`src/rtl/pwm_ramp_ctrl.sv`:
```
// Duty-cycle ramp sequencer for a pwm instance: walks duty toward a latched
// target in bounded steps, one step per programmed period, without overshoot.
module pwm_ramp_ctrl #(
  parameter int N = 8,
  parameter int P = 16
) (
  input  logic         clk,
  input  logic         rst,
  input  logic         ena,
  input  logic         start,
  input  logic [N-1:0] target,
  input  logic [N-1:0] step,
  input  logic [P-1:0] period,
  output logic [N-1:0] duty,
  output logic         pwm_ena,
  output logic         busy,
  output logic         done
);

  typedef enum logic {IDLE = 1'b0, RAMP = 1'b1} state_t;

  state_t       state, state_n;
  logic [N-1:0] duty_n, tgt_q, tgt_n, step_q, step_n;
  logic [P-1:0] per_q, per_n, tick, tick_n;
  logic         done_n;
  logic [N:0]   diff_up, diff_dn, stepped;
  logic [N-1:0] duty_step;

  assign pwm_ena = ena;
  assign busy    = (state == RAMP);

  // Differences in N+1 bits so neither direction can wrap.
  always_comb begin
    diff_up   = {1'b0, tgt_q} - {1'b0, duty};
    diff_dn   = {1'b0, duty} - {1'b0, tgt_q};
    stepped   = {1'b0, duty};
    duty_step = duty;
    if (tgt_q > duty) begin
      if (diff_up <= {1'b0, step_q}) duty_step = tgt_q;
      else begin
        stepped   = {1'b0, duty} + {1'b0, step_q};
        duty_step = stepped[N-1:0];
      end
    end else begin
      if (diff_dn <= {1'b0, step_q}) duty_step = tgt_q;
      else begin
        stepped   = {1'b0, duty} - {1'b0, step_q};
        duty_step = stepped[N-1:0];
      end
    end
  end

  always_comb begin
    state_n = state;
    duty_n  = duty;
    tgt_n   = tgt_q;
    step_n  = step_q;
    per_n   = per_q;
    tick_n  = tick;
    done_n  = 1'b0;
    if (ena) begin
      if (start) begin
        tgt_n  = target;
        step_n = (step == '0) ? N'(1) : step;
        per_n  = (period == '0) ? P'(1) : period;
        tick_n = '0;
        if (target == duty) begin
          state_n = IDLE;
          done_n  = 1'b1;
        end else begin
          state_n = RAMP;
        end
      end else if (state == RAMP) begin
        if (tick == per_q - P'(1)) begin
          tick_n = '0;
          duty_n = duty_step;
          if (duty_step == tgt_q) begin
            state_n = IDLE;
            done_n  = 1'b1;
          end
        end else begin
          tick_n = tick + P'(1);
        end
      end
    end
  end

  always_ff @(posedge clk) begin
    if (rst) begin
      state  <= IDLE;
      duty   <= '0;
      tgt_q  <= '0;
      step_q <= '0;
      per_q  <= '0;
      tick   <= '0;
      done   <= 1'b0;
    end else begin
      state  <= state_n;
      duty   <= duty_n;
      tgt_q  <= tgt_n;
      step_q <= step_n;
      per_q  <= per_n;
      tick   <= tick_n;
      done   <= done_n;
    end
  end

endmodule

```
`config.mk`:
```
export PLATFORM = ihp-sg13g2
export DESIGN_NAME = pwm_ramp_ctrl
export DESIGN_NICKNAME = d
export VERILOG_FILES = /design/src/rtl/pwm_ramp_ctrl.sv
export SDC_FILE = /design/constraint.sdc
export NUM_CORES = 1
export LEC_CHECK = 0
export BUFFER_PORTS_ARGS = -buffer_cell sg13g2_buf_2
export CAP_MARGIN = 20
export CORE_MARGIN = 25
export CORE_UTILIZATION = 33
export CTS_BUF_LIST = sg13g2_buf_16
export DETAILED_ROUTE_END_ITERATION = 10
export PLACE_DENSITY = 0.52
export SLEW_MARGIN = 40
export SYNTH_ARGS = -nofsm -noshare
export SYNTH_HDL_FRONTEND = slang
export SYNTH_SLANG_ARGS = --single-unit
```
`constraint.sdc`:
```
create_clock -name clk -period 4.25 [get_ports clk]
set_input_delay 0 -clock clk [delete_from_list [all_inputs] [get_ports clk]]
set_output_delay 0 -clock clk [all_outputs]
set_load 0.03 [all_outputs]
```
=== Word level (Yosys, flattened, before mapping) ===
Cells that the tools add are included.

* Flip-flop bits (word level): 58
* Output and inout port bits: 11
* Word-level logic and storage cells: 46

* $add $sub $neg: 6
* Magnitude comparators: 3
* Eq/ne operators: 3
* Mux-type cells: 18
* Bitwise gates (word level): 2
* Reductions and logical operators: 7

{| class="wikitable"
|+ Operators by type and width
! kind !! number
|-
| $mux W16 || 4
|-
| $mux W8 || 4
|-
| $le A9 B8 Y1 || 2
|-
| $sub A8 B8 Y9 || 2
|-
| $add A16 B1 Y16 const B || 1
|-
| $eq A16 B16 Y1 || 1
|-
| $eq A8 B8 Y1 || 2
|-
| $logic_not A16 Y1 || 1
|-
| $sub A16 B1 Y16 const B || 1
|-
| $mux W1 || 10
|-
| $add A8 B8 Y8 || 1
|-
| $gt A8 B8 Y1 || 1
|-
| $logic_not A8 Y1 || 1
|-
| $sub A8 B8 Y8 || 1
|-
| $reduce_and A2 Y1 || 2
|-
| $reduce_and A4 Y1 || 1
|-
| $not A1 Y1 || 2
|-
| $reduce_bool A2 Y1 || 1
|-
| $reduce_or A2 Y1 || 1
|}

=== Logic depth before layout (Yosys ltp) ===
* Word-level depth: 9
* Mapped depth: 15

=== Worst setup path after synthesis ===
Ideal clock, no wire load.

* Path kind: register to register
* From: reg duty[0]
* To: reg duty[0]
* Library setup time: 0.126 ns
* Arrival time: 1.978 ns
* Required time: 4.124 ns
* Slack: 2.146 ns
* Stages on the path, launching flop included: 16
* Path buffers: 3
* Period minus slack after synthesis: 2.104 ns
* Cell sequence: dfrbpq_1 -> buf_8 -> nor2b_2 -> a221oi_1 -> o21ai_1 -> buf_4 -> a221oi_1 -> nor2_1 -> xnor2_1 -> a221oi_1 -> a221oi_1 -> or2_1 -> buf_2 -> and3_1 -> o21ai_1 -> a21oi_1

* Longest elaborated chain between the ends: 4
* Elaborated cells on any way between the ends: 10
* Classes of those cells: add/sub: 4; order compare: 3; mux: 3

{| class="wikitable"
|+ RTL lines
! item !! line !! source
|-
| start, declared || 14 || <nowiki>output logic [N-1:0] duty,</nowiki>
|-
| start signal, assigned || 99 || <nowiki>duty <= duty_n;</nowiki>
|-
| $sub A8 B8 Y9 (on tied branches) || 35, 34 ||
|-
| $le A9 B8 Y1 (on tied branches) || 45, 39 ||
|-
| $mux W8 (on tied branches) || 45, 39 ||
|-
| $mux W8 * || 38 || <nowiki>if (tgt_q > duty) begin</nowiki>
|}

Mark *: on every way between the ends. The rest lies on a longest branch, timed or not.
A chain may end at the register's enable or synchronous reset.

=== Worst setup path in the final report ===
* From: reg tgt_q[0]
* To: reg state (netlist: busy)

* Longest elaborated chain between the ends: 9
* Elaborated cells on any way between the ends: 13
* Classes of those cells: add/sub: 2; order compare: 3; eq/ne: 1; mux: 7

{| class="wikitable"
|+ RTL lines
! item !! line !! source
|-
| start, declared || 23 || <nowiki>logic [N-1:0] duty_n, tgt_q, tgt_n, step_q, step_n;</nowiki>
|-
| start signal, assigned || 100 || <nowiki>tgt_q <= tgt_n;</nowiki>
|-
| $sub A8 B8 Y9 (on tied branches) || 35, 34 ||
|-
| $le A9 B8 Y1 (on tied branches) || 45, 39 ||
|-
| $mux W8 (on tied branches) || 45, 39 ||
|-
| $mux W8 || 38 ||
|-
| $eq A8 B8 Y1 * || 77 || <nowiki>if (duty_step == tgt_q) begin</nowiki>
|-
| $mux W1 * || 77 ||
|-
| $mux W1 * || 74 || <nowiki>if (tick == per_q - P'(1)) begin</nowiki>
|-
| $mux W1 * || 73 || <nowiki>end else if (state == RAMP) begin</nowiki>
|-
| $mux W1 * || 62 || <nowiki>if (start) begin</nowiki>
|-
| end signal, assigned || 98 || <nowiki>state <= state_n;</nowiki>
|-
| end, declared || 22 || <nowiki>state_t state, state_n;</nowiki>
|}

Marks and branches as above.

==> results.toml <==
[power]
leakagePower_nw = 1130
switching_power_mw = 0.401
p_per_area_mw_per_mm2 = 159
internal-power_mw = 1.46
switching_share_pct = 21.6
power_mw = 1.86
pwr-share-clk_pct = 43.3
comb_power_share_pct = 15.2
power_frac_seq_pct = 41.6
vdd_ir_drop_max_uv = 3800

[cells_and_area]
drive_gt1_share_pct = 8.40
fin_cells = 905
layout.area.seq_mm2 = 0.00284
multi_input_area_mm2 = 0.00618
fin_util_pct = 40.4
area_growth_syn_to_layout_pct = 20.5
nNetsFinal = 937
diodes = 0
fillerInstances = 1897

[drt]
initialDrtViolationCount = 258
drtPass1Iterations = 4
drc = 0
ant_nets = 0
vias_per_cell = 5.98
vias = 5414
wl_per_cell_um = 25.3
wirelength_um = 22900

[clocking]
cts_hold_buf = 37
path_clk_slew_ns = 0.02
clockBufferDepth = 2
clk_latency_ns = 0.21
htreeDepth = 4
clockRootBuffer = "buf_16"
numCtsBuffers = 17
tritoncts = "built"
cts_sinks = 58
cts_setup_buffers = 0
cts_resized = 0

[floorplanning]
tap-cell-count = 0
dieWidth_um = 222
coreArea_mm2 = 0.0291
dieArea_mm2 = 0.0492
initial_utilization_pct = 33.5
num_rows = 45
ioPinCount = 47
die-height_um = 222

[critical_path]
cp_common_cell = "a221oi_1"
crit_family = "compound AO/OA/AOI/OAI gates"
critPathSlowestCell = "a221oi_1"
path_depth = 14
reg2reg_depth = 14
arrival_ns = 2.90
cpPeakStageDelay_ns = 0.34
cp-end-kind = "flop"
start_kind = "flop"
critical_path_class = "flop to flop"
crit_chain = "buf_1, nor2b_2, a221oi_1, o21ai_1, a221oi_1, nor2_1, xnor2_1, a221oi_1, a221oi_1, nor2_2, buf_1, a221oi_1, nor4_1, or2_1"
crit_buf_inv = 2
worst-path-max-fanout = 8
worstPathRequired_ns = 4.35

[timing]
drv_fanout = 1
grt_setup_unrepaired = "no"
fin_worst_skew_ns = 0.00412
fin_tns_setup_ns = 0
worstMarginPinSlew_ns = 0.486
slew_headroom_pct = 80.6
holdWs_ns = 0.0409
slew_viol_final = 0
fin_crit_ns = 2.80
clock.fmax_ghz = 0.357
finalHoldViolations = 0
fin_crit_sh_pct = 65.9
setup_viol = 0

[global_route]
grt_usage_pct = 6.37
grt-busiest-layer = "Metal2"
antenna_found_initial = 0
metal4_usage_pct = 0.00905
grt_remaining_overflow = 0
grt_use_metal3_pct = 10.7
grt_pass1_vias = 5565
grt_max_degree = 17
gr-usage-metal2_pct = 15.1
grt_pass1_wl_um = 35800

[logic_synthesis]
syn_inst = 759
synth_comb_area_leader = "simple AND/OR/NAND/NOR gates"
ys_warn_count = 1
synth_simple_gate_area_share_pct = 31.0
syn_avg_cell_area_um2 = 12.8
synth_compound_area_share_pct = 18.1
synthesis.area_mm2 = 0.00974
synth-seq-cells = 58
synth-xor-area-share_pct = 11.5
ys_types = 37
synth_mux_area_share_pct = 2.81
ys_seq_area_share_pct = 29.2

[job]
maxCapViolCount = 0

[hold_path]
hold_depth = 3
worstHoldPathType = "input pin to flop"

[place]
hpwlAfterDp_um = 18400
place_congestion = 0.510
port_buffers = 46
placed_cells_incl_taps = 845

[outcome]
violations = "max-fanout violations"
outcome = "complete, but fails checks"
==> tightest hold or removal path, delay by kind of cell <==
family	cells	cell delay, ns
compound gates	1	0.09
buf+inv	1	0.06
simple gates	1	0.06
==> power groups by stage <==
stage | Sequential [mW] | Combinational, mW | Clock (mW)
detailed placement | 0.780 | 0.258 | 0
floorplan | 0.771 | 0.207 | 0
finish | 0.774 | 0.282 | 0.805
global placement | 0.780 | 0.260 | 0
CTS | 0.775 | 0.279 | 0.816
global route | 0.776 | 0.313 | 0.838
==> metrics by stage <==
stage / area, um2 / worst slack, ns
6_report: 11700 / 1.45
5_1_grt: 11700 / 1.19
4_1_cts: 11700 / 1.50
3_5_place_dp: 10300 / 1.52
3_3_place_gp: 10300 / 1.54
2_1_floorplan: 10100 / 2.15
==> worst paths after layout <==
| check | start | end | slack [ns] |
|---|---|---|---|
| max reg2reg | tgt_q[0]$_SDFFE_PP0P_ | busy$_SDFFE_PP0P_ | 1.45 |
| max | tgt_q[0]$_SDFFE_PP0P_ | busy$_SDFFE_PP0P_ | 1.45 |
| min | period[0] | per_q[0]$_SDFFE_PP0P_ | 0.04 |
| min reg2reg | tick[12]$_SDFFE_PP0P_ | tick[12]$_SDFFE_PP0P_ | 0.31 |
==> cell usage after synthesis (all sizes together) <==
master / n / area share, %
or2: 12 / 1.1
or4: 3 / 0.45
o21ai: 56 / 5.2
a221oi: 23 / 3.4
dfrbpq: 58 / 29
nor2: 71 / 5.4
a22oi: 12 / 1.3
mux2: 15 / 2.8
nand2: 107 / 8.0
tiehi: 1 / 0.075
buf: 55 / 5.3
and2: 15 / 1.4
nor2b: 17 / 1.7
inv: 35 / 2.0
nand3: 17 / 1.6
or3: 6 / 0.78
and4: 2 / 0.30
nand4: 13 / 1.5
nand3b: 5 / 0.65
and3: 8 / 1.0
nor4: 16 / 2.1
a21o: 11 / 1.4
xor2: 21 / 3.1
nor3: 30 / 2.8
nand2b: 23 / 2.3
xnor2: 56 / 8.3
a21oi: 71 / 6.7
==> cell families (layout without fill, tap and decap cells) <==
kind of cell	after synthesis	in the layout
AOI/OAI and AO/OA	173	173
xor gates and xnor gates	77	77
buffers and inverters	90	179
DFF	58	58
muxes	15	15
other	1	58
and+or+nand+nor	345	345
==> layout make-up <==
type | count | share of cell area (%)
Timing Repair Buffer | 121 | 11.1
Tie cell | 58 | 3.59
Clock buffer | 17 | 6.57
Clock inverter | 6 | 0.278
Multi-Input combinational cell | 610 | 52.7
Sequential cell | 58 | 24.2
Inverter | 35 | 1.62
==> state kept, by name (all words and copies together) (netlist names) <==
name / flops
busy: 1
done: 1
duty: 8
per_q: 16
step_q: 8
tgt_q: 8
tick: 16
==> layer usage <==
| metal | vias up | routed length, um |
|---|---|---|
| Metal5 | - | 0 |
| Metal4 | 0 | 499 |
| Metal3 | 67 | 10700 |
| Metal2 | 2472 | 11700 |
| Metal1 | 2875 | - |
==> layout by cell type, fill, tap and decap left out, types with 14 or more instances in the layout <==
master	Yosys	final
nand3_1	17	17
nor2_1	69	69
o21ai_1	56	56
nand2b_1	21	21
nand2_1	106	106
xor2_1	21	21
xnor2_1	56	56
buf_16	0	17
mux2_1	14	14
buf_2	11	46
a21oi_1	69	69
nor2b_1	15	15
inv_1	35	41
tiehi	1	58
a221oi_1	23	23
nor3_1	30	30
buf_1	35	38
dlygate4sd3_1	0	37
and2_1	15	15
dfrbpq_1	58	58
Note: power is estimated with default switching activity, not from simulation.
